<file path="src/rtl/gps_nco_pkg.sv">
// Shared constants and helpers for the GPS code-rate NCO family.
package gps_nco_pkg;

  localparam int unsigned FW_1023K_10M = 32'd439375154;
  localparam int unsigned FW_1023K_20M = 32'd219687577;
  localparam int unsigned GPS_CA_LEN   = 1023;

  function automatic int chip_idx_w(input int len);
    return (len > 1) ? $clog2(len) : 1;
  endfunction

endpackage

</file>
<file path="src/rtl/gps_code_nco_ch.sv">
// One code-rate NCO channel: phase accumulator, shadow/active frequency word, chip counter, strobes.
// Optional PHASE_OUT_EN adds a registered {chip_idx, acc[MSB-:16]} fractional code phase.
module gps_code_nco_ch
  import gps_nco_pkg::*;
#(
  parameter int               ACC_W    = 32,
  parameter int               CODE_LEN = GPS_CA_LEN,
  parameter logic [ACC_W-1:0] FW_INIT  = ACC_W'(FW_1023K_10M),
  localparam int              IW       = chip_idx_w(CODE_LEN)
) (
  input  logic             clkin,
  input  logic             rst,
  input  logic             wr_hit,
  input  logic [ACC_W-1:0] wr_data,
  input  logic             restart,
  output logic             clk_code,
  output logic             chip_en,
  output logic             epoch,
  output logic [IW-1:0]    chip_idx
`ifdef PHASE_OUT_EN
  ,
  output logic [IW+15:0]   code_phase
`endif
);

  localparam logic [IW-1:0] LAST_CHIP = IW'(CODE_LEN - 1);

  logic [ACC_W-1:0] acc;
  logic [ACC_W-1:0] fw_act;
  logic [ACC_W-1:0] fw_shd;
  logic [ACC_W:0]   sum;
  logic             carry;
  logic             commit;
  logic [ACC_W-1:0] acc_next;
  logic [IW-1:0]    idx_next;

  always_comb begin
    sum      = {1'b0, acc} + {1'b0, fw_act};
    carry    = sum[ACC_W];
    // restart suppresses both the carry and the epoch commit
    commit   = carry && (chip_idx == LAST_CHIP) && !restart;
    acc_next = restart ? '0 : sum[ACC_W-1:0];
    idx_next = chip_idx;
    if (restart) begin
      idx_next = '0;
    end else if (carry) begin
      idx_next = (chip_idx == LAST_CHIP) ? '0 : chip_idx + IW'(1);
    end
  end

  always_ff @(posedge clkin or posedge rst) begin
    if (rst) begin
      acc      <= '0;
      fw_act   <= FW_INIT;
      fw_shd   <= FW_INIT;
      chip_idx <= '0;
      chip_en  <= 1'b0;
      epoch    <= 1'b0;
      clk_code <= 1'b0;
    end else begin
      acc      <= acc_next;
      chip_idx <= idx_next;
      chip_en  <= carry && !restart;
      epoch    <= commit;
      clk_code <= acc_next[ACC_W-1];
      if (wr_hit) begin
        fw_shd <= wr_data;
      end
      // a same-cycle write beats the shadow copy; a stopped channel takes a write at once
      if (wr_hit && (commit || fw_act == '0)) begin
        fw_act <= wr_data;
      end else if (commit) begin
        fw_act <= fw_shd;
      end
    end
  end

`ifdef PHASE_OUT_EN
  logic [15:0] frac_next;

  if (ACC_W >= 16) begin : g_frac_wide
    assign frac_next = acc_next[ACC_W-1 -: 16];
  end else begin : g_frac_narrow
    assign frac_next = {acc_next, {(16 - ACC_W){1'b0}}};
  end

  always_ff @(posedge clkin or posedge rst) begin
    if (rst) begin
      code_phase <= '0;
    end else begin
      code_phase <= {idx_next, frac_next};
    end
  end
`endif

endmodule

</file>
<file path="src/rtl/gps_code_nco_mc.sv">
// Multi-channel GPS code-rate NCO: write-address decode plus one gps_code_nco_ch per channel.
// Optional PHASE_OUT_EN adds the packed code_phase output.
module gps_code_nco_mc
  import gps_nco_pkg::*;
#(
  parameter int               NUM_CH   = 4,
  parameter int               ACC_W    = 32,
  parameter int               CODE_LEN = GPS_CA_LEN,
  parameter logic [ACC_W-1:0] FW_INIT  = ACC_W'(FW_1023K_10M),
  localparam int              CH_W     = (NUM_CH > 1) ? $clog2(NUM_CH) : 1,
  localparam int              IW       = chip_idx_w(CODE_LEN)
) (
  input  logic                 clkin,
  input  logic                 rst,
  input  logic                 wr_en,
  input  logic [CH_W-1:0]      wr_ch,
  input  logic [ACC_W-1:0]     wr_data,
  input  logic [NUM_CH-1:0]    restart,
  output logic [NUM_CH-1:0]    clk_code,
  output logic [NUM_CH-1:0]    chip_en,
  output logic [NUM_CH-1:0]    epoch,
  output logic [NUM_CH*IW-1:0] chip_idx
`ifdef PHASE_OUT_EN
  ,
  output logic [NUM_CH*(IW+16)-1:0] code_phase
`endif
);

  // Channel numbers at or above NUM_CH match no SEL and are dropped here.
  for (genvar g = 0; g < NUM_CH; g++) begin : g_ch
    localparam logic [CH_W-1:0] SEL = CH_W'(g);
    logic wr_hit;

    assign wr_hit = wr_en && (wr_ch == SEL);

    gps_code_nco_ch #(
      .ACC_W    (ACC_W),
      .CODE_LEN (CODE_LEN),
      .FW_INIT  (FW_INIT)
    ) u_ch (
      .clkin      (clkin),
      .rst        (rst),
      .wr_hit     (wr_hit),
      .wr_data    (wr_data),
      .restart    (restart[g]),
      .clk_code   (clk_code[g]),
      .chip_en    (chip_en[g]),
      .epoch      (epoch[g]),
      .chip_idx   (chip_idx[g*IW +: IW])
`ifdef PHASE_OUT_EN
      ,
      .code_phase (code_phase[g*(IW+16) +: IW+16])
`endif
    );
  end

endmodule

</file>
<file path="config.mk">
export PLATFORM = asap7
export DESIGN_NAME = gps_code_nco_mc
export DESIGN_NICKNAME = d
export VERILOG_FILES = /design/src/rtl/gps_nco_pkg.sv /design/src/rtl/gps_code_nco_ch.sv /design/src/rtl/gps_code_nco_mc.sv
export SDC_FILE = /design/constraint.sdc
export NUM_CORES = 1
export LEC_CHECK = 0
export BUFFER_PORTS_ARGS = -buffer_cell BUFx4_ASAP7_75t_R
export CAP_MARGIN = 10
export CORE_MARGIN = 2
export CORE_UTILIZATION = 28
export CORNER = WC
export CTS_BUF_LIST = BUFx16f_ASAP7_75t_R
export CTS_CLUSTER_SIZE = 16
export DETAILED_ROUTE_END_ITERATION = 10
export SKIP_LAST_GASP = 1
export SYNTH_ARGS = -nofsm -noshare
export SYNTH_HDL_FRONTEND = slang
export SYNTH_SLANG_ARGS = --single-unit
</file>
<file path="constraint.sdc">
# times in ps, capacitances in fF
create_clock -name clkin -period 6550 [get_ports clkin]
set_input_delay 982.5 -clock clkin [delete_from_list [all_inputs] [get_ports clkin]]
set_output_delay 982.5 -clock clkin [all_outputs]
set_load 0.5 [all_outputs]
</file>
==> impl_results.md, run 1 <==
- Status: finished, final reports clean
- # hold bufs at CTS: 0
- Final GP Congestion: 0.548
- Seq/Total Area, Yosys: 41.6%
- CTS buffer count: 34
- CP delay by family, top: simple AND/OR/NAND/NOR gates
- Min-delay worst type: reg2reg
- Yosys warning total: 1
- GR Layer Usage M2: 14.7%
- Min Tclk post-route: 1384 ps
- Total power: 282 µW
- # nets final: 3107
- Yosys cell types: 47
- Data required, critical path: 6646 ps
- Global Route Usage Sum: 5.96%
- Crit share post-route: 21.1%
- Die W: 41.5 µm
- Rows: 138
- Drt drc: 0
- Post-synthesis register bit count: 432
- Layout cell share with drive strength beyond 1: 41.2%
- CTS HTree Levels: 2
- TritonCTS Sinks: 432
- Number of fill cells: 6235
- Final slew viol count: 0
- Area Growth Syn to Fin: 10.6%
- Setup_tns: 0 ps
- Final WL: 8.69 mm
- Busiest grt layer: M2
- Crit path buffers/inverters: 3
- Buffer levels on the longest clock path: 3
- Routed len/inst: 2.54 µm
- DP Wirelength: 6.09 mm
- CP Class: in2reg
- Leakage power: 4.18 µW
- Starting Density: 28.2%
- # setup viols final: 0
- GR M3 Demand/Resource: 12.0%
- Critical Path Source Type: input port
- Post-Place Cells: 3372
- Max_cap viols: 0
- Mapped Cells: 2611
- Vias in the first global route: 23.2k
- CP cell instances: BUFx4, INVx1, AND3x1, OR4x1, BUFx2, OAI22x1, AO21x2
- Mapped Avg Cell Area: 0.151 µm²
- Most frequent cells in the layout: 432 x DFFASRHQNx1, 432 x TIEHIx1, 256 x OA21x2
- Post-CTS Resized: 0
- Die height: 41.5 µm
- Top cell type's share of synthesized area: 41.6%
- Slew @ Worst Pin: 246 ps
- Main area contributors after synthesis: DFFASRHQNx1 42%, OA21x2 6.6%, XNOR2x2 5.1%
- Worst-path clk slew: 19 ps
- Non-Filler Instances: 3417
- M4 Use GR: 1.24%
- M3 Wirelength: 4.21 mm
- First-pass GRT wire length: 13.2 mm
- Gr ovfl total: 0
- PwrDens: 648 mW/mm²
- Crit Path Max Fanout: 20
- TritonCTS clock tree: built
- Die area: 0.00172 mm²
- Maximum number of pins on one net before global-route repair: 72
- Final ANT Viol Nets: 0
- Critical Path AT: 1480 ps
- Slowest stage delay, CP: 132 ps
- Final-report hold violation count: 0
- Slew HR: 23.1%
- Skew-Pair Late Insertion Delay: 115 ps
- Core area: 0.00139 mm²
- Slowest CP cell: BUFx2
- Io pins: 93
- Fmax: 722 MHz
- DR pass1 iterations: 4
- Initial drt markers: 644
- Routed vias/inst: 7.61
- # diodes: 0
- Root buffer cell: BUFx16f
- Peak VDD IR: 0.000247 V
- Via Count: 26.0k
- Unrepaired setup endpoints after global routing: false
- WL M2: 3.61 mm
- Port Buf Inserts: 92
- Netlist Area Pre-Place: 393 µm²
- Synth area leader: DFFASRHQNx1
- CP Capture Type: flip-flop
- Post-Route Skew: 12.7 ps
- M4 WL: 631 µm
- Post-CTS setup buffers: 0
flip-flops by register name, summed over array words and instances, names as in the netlist:
register            count
g_ch.u_ch.fw_act      128
g_ch.u_ch.epoch         4
g_ch.u_ch.chip_idx     40
g_ch.u_ch.acc         128
g_ch.u_ch.chip_en       4
g_ch.u_ch.fw_shd      128
layer usage:
| layer | part of all wire (%) | vias up |
|---|---|---|
| M1 | - | 9426 |
| M2 | 42 | 15300 |
| M3 | 48 | 1161 |
| M4 | 7.3 | 133 |
| M5 | 2.6 | 2 |
| M6 | 0.058 | 0 |
| M7 | 0 | - |
cell families (layout without fill, tap and decap cells):
family	Yosys count	count (layout)	synth area share, %
AO/OA/AOI/OAI	699	699	20.0
flip-flops	432	432	41.6
adder cells (fa/ha/maj)	109	109	3.71
XOR/XNOR	252	252	10.3
other	1	432	0.0111
AND/OR/NAND/NOR	847	847	19.8
buffers and inverters	271	300	4.53
area by class of cell:
type	count	area (µm²)	share of cell area, %
inverter	140	6.20	1.42
timing repair buffer	115	11.5	2.65
clock inverter	11	1.92	0.442
tap	346	10.1	2.32
tie	432	18.9	4.34
multi-input combinational	1907	212	48.7
sequential	432	164	37.6
clock buffer	34	10.9	2.51
where the power goes:
part           internal [µW]  switching [µW]  leakage, µW
sequential              68.3            12.1         1.07
combinational           84.2            59.9         2.85
clock                   28.9            24.4        0.265
total                    181            96.4         4.18
worst paths after layout:
check | slack (ps) | from | end | cells after the start
max in group asynchronous | 5226 | rst | g_ch[0].u_ch.fw_shd[25] | 4
hold / removal | 101 | g_ch[0].u_ch.chip_idx[8] | g_ch[0].u_ch.chip_idx[8] | 1
setup reg to reg | 5692 | g_ch[0].u_ch.fw_act[0] | g_ch[0].u_ch.fw_act[10] | 12
setup / recovery | 5166 | wr_ch[1] | g_ch[0].u_ch.fw_act[10] | 7
min in group asynchronous | 919 | rst | g_ch[3].u_ch.chip_en | 2
hold reg to reg | 101 | g_ch[0].u_ch.chip_idx[8] | g_ch[0].u_ch.chip_idx[8] | 1
synth_stat cells, drive strengths merged:
cell type,n
AND5,16
AND3,57
OR3,67
XNOR2,129
OAI21,58
AO21,191
XOR2,123
FA,4
AO221,36
OA222,4
OA211,30
OA22,14
AO211,3
NOR3,9
DFFASRHQN,432
AND2,181
OR4,37
AND4,40
NAND2,203
BUF,131
AOI211,3
MAJ,105
OA31,12
TIEHI,1
OR5,14
AOI21,21
AO32,7
OR2,159
OA21,256
NOR2,61
OAI22,64
INV,140
NAND3,3
metrics by stage:
stage                     utilization, %  setup slack (ps)  hold WS, ps  area, µm²
after floorplan                        -              2691         91.3        412
after global placement              30.3              5060         98.2        422
after detailed placement            30.3              5063         99.0        422
after CTS                           31.2              5182         99.4        435
after global routing                31.2              5160          101        435
final                               31.2              5166          101        435
Power figures use the tool's default switching activity.
==> inputs of run 2 (changes only) <==
--- a/config.mk
+++ b/config.mk
@@ -5,6 +5,7 @@
 export SDC_FILE = /design/constraint.sdc
 export NUM_CORES = 1
 export LEC_CHECK = 0
+export ABC_AREA = 1
 export BUFFER_PORTS_ARGS = -buffer_cell BUFx4_ASAP7_75t_R
 export CAP_MARGIN = 10
 export CORE_MARGIN = 2
==> constraint.sdc (replaced) <==
# times in ps, capacitances in fF
create_clock -name clkin -period 1210 [get_ports clkin]
set_input_delay 181.5 -clock clkin [delete_from_list [all_inputs] [get_ports clkin]]
set_output_delay 181.5 -clock clkin [all_outputs]
set_load 0.5 [all_outputs]
==> impl_results.md, run 2 <==
- Seq/Total Area, Yosys: 34.9% (-6.8 points)
- Final-report hold violation count: 0 (unchanged)
- Final Instance Area: 509 µm² (+17%)
- Leakage power: 5.02 µW (+20%)
- Fmax: 1230 MHz
- Die W: 45.0 µm (+8.4%)
- Top cell type's share of synthesized area: 34.9% (-6.8 points)
- DP Wirelength: 7.85 mm (+29%)
- Sw Ratio: 42.6% (+8.4 points)
- Maximum number of pins on one net before global-route repair: 76 (+5.6%)
- Commonest non-fill, non-tap cell in the layout: INVx1
- Setup_tns: 0 ps (unchanged)
- CP Capture Type: flip-flop
- Gr ovfl total: 0 (unchanged)
- Mapped Avg Cell Area: 0.134 µm² (-11%)
- Post-CTS Resized: 0 (unchanged)
- Die height: 45.0 µm (+8.4%)
- Most frequent cell after synthesis: INVx1
- Layout cell share with drive strength beyond 1: 18.1% (-23 points)
- Crit share post-route: 66.9%
- Data required, critical path: 1288 ps (-5358 ps)
- Drt drc: 0 (unchanged)
- Slew @ Worst Pin: 260 ps (+13.7 ps)
- DR pass1 iterations: 5 (+1)
- Slowest stage delay, CP: 126 ps (-6 ps)
- Non-Filler Instances: 4321 (+26%)
- Starting Density: 28.2% (about the same)
- Critical Path AT: 888 ps (-593 ps)
- Post-Place Cells: 4281 (+27%)
- Io pins: 93 (unchanged)
- # setup viols final: 0 (unchanged)
- Global Route Usage Sum: 6.24% (+0.28 points)
- TritonCTS clock tree: built
- Buffer levels on the longest clock path: 3 (unchanged)
- Worst-path clk slew: 21 ps (+2 ps)
- # diodes: 0 (unchanged)
- Crit Path Max Fanout: 21 (+5.0%)
- Final slew viol count: 0 (unchanged)
- Synth area leader: DFFASRHQNx1
- Area Growth Syn to Fin: 8.43%
- Most used cell, CP: OAI21x1
- TritonCTS Sinks: 432 (unchanged)
- Mapped Cells: 3507 (+34%)
- # nets final: 3981 (+28%)
- Core area: 0.00167 mm² (+20%)
- Critical Path Source Type: flip-flop
- PwrDens: 3220 mW/mm² (+400%)
- # hold bufs at CTS: 0 (unchanged)
- First-pass GRT wire length: 16.1 mm (+22%)
- Port Buf Inserts: 92 (unchanged)
- Post-Route Skew: 12.4 ps (-0.349 ps)
- Gate power share: 49.6% (-2.5 points)
- DP Area: 499 µm² (+18%)
- Number of fill cells: 7633 (+22%)
- Netlist Area Pre-Place: 470 µm² (+19%)
- Most frequent cells after synthesis: 562 x INVx1, 432 x DFFASRHQNx1, 379 x NOR2x1, 354 x NAND3x1, 297 x NAND2x1
- Main area contributors after synthesis: DFFASRHQNx1 35%, NAND3x1 12%, NOR2x1 7.1%
- Skew-Pair Late Insertion Delay: 117 ps (+3 ps)
- CTS buffer count: 31 (-8.8%)
- CP Class: reg2reg
- Slowest CP cell: BUFx2
- Yosys warning total: 1 (unchanged)
- Root buffer cell: BUFx16f
- Min-delay worst type: reg2reg
- Initial drt markers: 701 (+8.9%)
- Pint: 937 µW (+420%)
- Peak VDD IR: 0.00140 V (+470%)
- Most frequent cells in the layout: 562 x INVx1, 432 x DFFASRHQNx1, 432 x TIEHIx1
- Final WL: 10.6 mm (+22%)
- Net Sw Power: 698 µW (+620%)
- Status: finished, final reports clean
- Die area: 0.00202 mm² (+17%)
- Sequential group share of total power: 34.4% (+5.5 points)
- Unrepaired setup endpoints after global routing: false
- CP cell instances: OR2x2, FAx1, INVx1, AOI21x1, OAI21x1, NOR2x1, OAI21x1, AOI21x1, OAI21x1, NOR2x2, BUFx2, NAND3x1, NAND3x1
- Post-CTS setup buffers: 0 (unchanged)
- Routed len/inst: 2.46 µm (-3.3%)
- Routed vias/inst: 7.12 (-6.5%)
- Rows: 151 (+9.4%)
- Final ANT Viol Nets: 0 (unchanged)
- Post-synthesis async set-or-reset flop share: 100% (unchanged)
- Slew HR: 18.8% (-4.3 points)
- Largest regs: g_ch.u_ch.acc x128, g_ch.u_ch.fw_act x128, g_ch.u_ch.fw_shd x128
- Yosys cell types: 39 (-17%)
- Clock power frac: 16.0% (-3.0 points)
- Final GP Congestion: 0.560 (+2.2%)
- Min Tclk post-route: 810 ps
- Finished Core Util: 30.6% (-0.64 points)
- CTS HTree Levels: 1 (-1)
- Ys flop type: DFFASRHQNx1
- Via Count: 30.8k (+18%)
- Post-synthesis register bit count: 432 (unchanged)
- Max_cap viols: 0 (unchanged)
- Vias in the first global route: 28.2k (+21%)
## run 2: changes by cell type after synthesis, moves of 95 or more
cell / delta
AOI21x1: +175
NAND2x1: +95
INVx1: +422
OR2x2: -122
NAND3x1: +352
AO21x1: +107
OA21x2: -183
NOR2x1: +319
## run 2: cell families after synthesis
logic type | Yosys count | share of synthesized area [%]
simple gates | 1456 | 34.8
buf+inv | 732 | 8.22
fa+ha+maj | 53 | 1.54
xor+xnor | 155 | 5.29
compound gates | 678 | 15.3
flops | 432 | 34.9
other cells | 1 | 0.00931
## run 2: worst max-delay path, delay by kind of cell, from the launching register on
family | cells | cell delay, ps
adders and majority gates | 1 | 58
DFF | 1 | 123
AOI/OAI and AO/OA | 5 | 137
and+or+nand+nor | 5 | 275
buffers and inverters | 2 | 158
## run 2: power by group through the flow
stage | Sequential, µW | Clock (µW) | Combinational (µW)
4_1_cts | 566 | 267 | 816
5_1_grt | 574 | 278 | 858
2_1_floorplan | 538 | 0 | 743
3_3_place_gp | 569 | 0 | 808
3_5_place_dp | 569 | 0 | 813
6_report | 564 | 262 | 814
## run 2: stage by stage
step | hold slack (ps) | setup WS (ps) | power (µW)
after global routing | 87.9 | 374 | 1710
after detailed placement | 85.0 | 416 | 1380
final | 84.7 | 400 | 1640
after CTS | 84.9 | 408 | 1650
after floorplan | 80.4 | 64.5 | 1280
after global placement | 84.1 | 416 | 1380
## run 2: layer usage
layer / vias to the layer above / part of all wire, % / global-route usage (%) / wire, µm
M7: - / 0 / 0 / 0
M6: 0 / 0 / 0 / 0
M5: 2 / 2.5 / 1.03 / 261
M4: 136 / 7.6 / 1.18 / 811
M3: 1184 / 50 / 13.0 / 5340
M2: 17900 / 40 / 14.9 / 4220
M1: 11500 / - / - / -
## run 2: area by class of cell
class | count | area (µm²) | share of cell area (%)
Clock buffer | 31 | 9.94 | 1.95
Clock inverter | 9 | 0.467 | 0.0916
Inverter | 571 | 25.4 | 4.99
Multi-Input combinational cell | 2342 | 267 | 52.5
Sequential cell | 432 | 164 | 32.1
Tap cell | 378 | 11.0 | 2.16
Tie cell | 432 | 18.9 | 3.71
Timing Repair Buffer | 126 | 12.6 | 2.46
## run 2: worst paths after layout
check                                         startpoint                       end  slack [ps]  cells past startpoint
worst min-delay path            g_ch[2].u_ch.chip_idx[6]  g_ch[2].u_ch.chip_idx[6]          85                      1
worst min register to register  g_ch[2].u_ch.chip_idx[6]  g_ch[2].u_ch.chip_idx[6]          85                      1
worst max-delay path              g_ch[1].u_ch.fw_act[0]   g_ch[1].u_ch.fw_act[12]         400                     13
min in group asynchronous                            rst    g_ch[3].u_ch.fw_act[7]         102                      2
worst max register to register    g_ch[1].u_ch.fw_act[0]   g_ch[1].u_ch.fw_act[12]         400                     13
max in group asynchronous                            rst    g_ch[0].u_ch.fw_act[4]         829                      3
==> inputs of run 3 (changes only) <==
==> constraint.sdc (replaced) <==
# times in ps, capacitances in fF
create_clock -name clkin -period 670 [get_ports clkin]
set_input_delay 100.5 -clock clkin [delete_from_list [all_inputs] [get_ports clkin]]
set_output_delay 100.5 -clock clkin [all_outputs]
set_load 0.5 [all_outputs]
==> impl_results.md, run 3 (same netlist as run 2, synthesis figures left out) <==
- Final GP Congestion: 0.576 (+3.0%)
- Non-Filler Instances: 4417 (+2.2%)
- First-pass GRT wire length: 16.2 mm (+0.56%)
- Critical Path Source Type: flip-flop
- Gr ovfl total: 0 (unchanged)
- DP Wirelength: 8.02 mm (+2.2%)
- Data required, critical path: 750 ps (-538 ps)
- Routed vias/inst: 7.00 (-1.6%)
- Post-CTS setup buffers: 0 (unchanged)
- # diodes: 0 (unchanged)
- # setup viols final: 0 (unchanged)
- CTS buffer count: 31 (unchanged)
- Starting Density: 28.2% (unchanged)
- Largest regs: g_ch.u_ch.acc x128, g_ch.u_ch.fw_act x128, g_ch.u_ch.fw_shd x128
- Leakage power: 5.20 µW (+3.7%)
- Most used cell, CP: OAI21x1
- Slowest CP cell: DFFASRHQNx1
- Final ANT Viol Nets: 0 (unchanged)
- Drt drc: 0 (unchanged)
- Slew HR: 18.0% (-0.81 points)
- Fmax: 1590 MHz (+29%)
- Via Count: 30.9k (+0.57%)
- CTS HTree Levels: 1 (unchanged)
- Rows: 151 (unchanged)
- Initial drt markers: 592 (-16%)
- Buffer levels on the longest clock path: 3 (unchanged)
- Skew-Pair Late Insertion Delay: 121 ps (+4 ps)
- Post-CTS Resized: 0 (unchanged)
- Die height: 45.0 µm (unchanged)
- Total power: 3010 µW (+84%)
- Global Route Usage Sum: 6.29% (+0.047 points)
- Die W: 45.0 µm (unchanged)
- Final slew viol count: 0 (unchanged)
- Slew @ Worst Pin: 262 ps (+2.58 ps)
- Status: finished, final reports clean
- DR pass1 iterations: 6 (+1)
- CP Class: reg2reg
- CP Capture Type: flip-flop
- Finished Core Util: 31.1% (+0.51 points)
- Post-Route Skew: 13.8 ps (+1.43 ps)
- CP delay by family, top: compound AO/OA/AOI/OAI gates
- Core area: 0.00167 mm² (unchanged)
- Vias in the first global route: 28.3k (+0.59%)
- Peak VDD IR: 0.00308 V (+120%)
- Maximum number of pins on one net before global-route repair: 71 (-6.6%)
- Layout cell share with drive strength beyond 1: 20.2% (+2.0 points)
- Post-Place Cells: 4377 (+2.2%)
- Port Buf Inserts: 92 (unchanged)
- Crit path buffers/inverters: 2 (unchanged)
- Max_cap viols: 0 (unchanged)
- Crit Path Max Fanout: 27 (+29%)
- Most frequent cells in the layout: 558 x INVx1, 432 x DFFASRHQNx1, 432 x TIEHIx1
- Min-delay worst type: in2async
- Setup_tns: 0 ps (unchanged)
- # hold bufs at CTS: 1 (+1)
- Io pins: 93 (unchanged)
- Slowest stage delay, CP: 109 ps (-16 ps)
- Final-report hold violation count: 0 (unchanged)
- Root buffer cell: BUFx16f
- Routed len/inst: 2.43 µm (-1.2%)
- Min Tclk post-route: 629 ps (-181 ps)
- Commonest non-fill, non-tap cell in the layout: INVx1
- Final WL: 10.7 mm (+1.0%)
- Critical Path AT: 709 ps (-178 ps)
- # nets final: 4078 (+2.4%)
- Unrepaired setup endpoints after global routing: false
- TritonCTS Sinks: 432 (unchanged)
- PwrDens: 5820 mW/mm² (+81%)
- TritonCTS clock tree: built
- Crit share post-route: 93.9% (+27 points)
- CP cell instances: OR2x2, FAx1, INVx1, AOI21x1, OAI21x1, NOR2x1, OAI21x1, AOI21x1, OAI21x1, OAI21x1, BUFx6f, NAND3x1, NAND3x1
- Worst-path clk slew: 22 ps (about the same)
- Die area: 0.00202 mm² (unchanged)
- Area Growth Syn to Fin: 10.2%
run 3: cell types whose count changed in the layout (fill, tap and decap cells not counted):
cell and delta:
BUFx2 +82, BUFx3 +1, BUFx5 +3, BUFx6f +11, CKINVDCx20 +1, INVx1 -4, INVx11 -1, INVx2 +2
INVx3 +1, INVx4 -1, INVx8 +1
run 3: layout make-up:
| class | instances | area (µm²) |
|---|---|---|
| Clock buffer | 31 | 9.94 |
| Clock inverter | 8 | 0.539 |
| Fill cell | 7575 | 1150 |
| Inverter | 571 | 25.8 |
| Multi-Input combinational cell | 2342 | 267 |
| Sequential cell | 432 | 164 |
| Tap cell | 378 | 11.0 |
| Tie cell | 432 | 18.9 |
| Timing Repair Buffer | 223 | 20.6 |
run 3: report_power, final:
group          leakage (µW)  internal (µW)  total [µW]  switching (µW)
logic                  4.09            714        1560             842
clock network         0.227            251         479             227
registers             0.890            762         974             211
total                  5.20           1730        3010            1280
run 3: worst paths after layout:
kind                                          start                  endpoint  slack, ps  cells past startpoint
setup / recovery             g_ch[3].u_ch.fw_act[0]   g_ch[3].u_ch.fw_act[25]         41                     13
hold / removal                                  rst  g_ch[3].u_ch.chip_idx[2]         39                      3
setup reg to reg             g_ch[3].u_ch.fw_act[0]   g_ch[3].u_ch.fw_act[25]         41                     13
hold reg to reg            g_ch[2].u_ch.chip_idx[6]  g_ch[2].u_ch.chip_idx[6]         85                      1
max in group asynchronous                       rst   g_ch[1].u_ch.fw_shd[21]        396                      4
min in group clkin                       restart[3]      g_ch[3].u_ch.acc[13]         41                      2
run 3: per-layer routing:
layer	vias up	routed length, µm	global-route usage [%]	share of wire (%)
M4	154	749	1.21	7.0
M2	17900	4140	14.4	39
M1	11700	-	-	-
M5	0	251	0.983	2.3
M6	0	0	0	0
M3	1143	5600	13.7	52
M7	-	0	0	0
run 3: worst reg2reg max path, stage delays in order (launching register included):
cell         delay, ps
DFFASRHQNx1        109
OR2x2               59
FAx1                58
INVx1               32
AOI21x1             26
OAI21x1             24
NOR2x1              27
OAI21x1             25
AOI21x1             28
OAI21x1             30
OAI21x1             33
BUFx6f              69
NAND3x1             44
NAND3x1             25
run 3: stage by stage:
| stage | setup WS, ps | instance area [µm²] | hold WS, ps |
|---|---|---|---|
| 2_1_floorplan | 18.8 | 489 | 80.4 |
| 3_3_place_gp | 50.9 | 507 | 83.4 |
| 3_5_place_dp | 52.1 | 507 | 85.5 |
| 4_1_cts | 38.3 | 518 | 21.0 |
| 5_1_grt | 12.0 | 518 | 27.5 |
| 6_report | 41.0 | 518 | 38.9 |
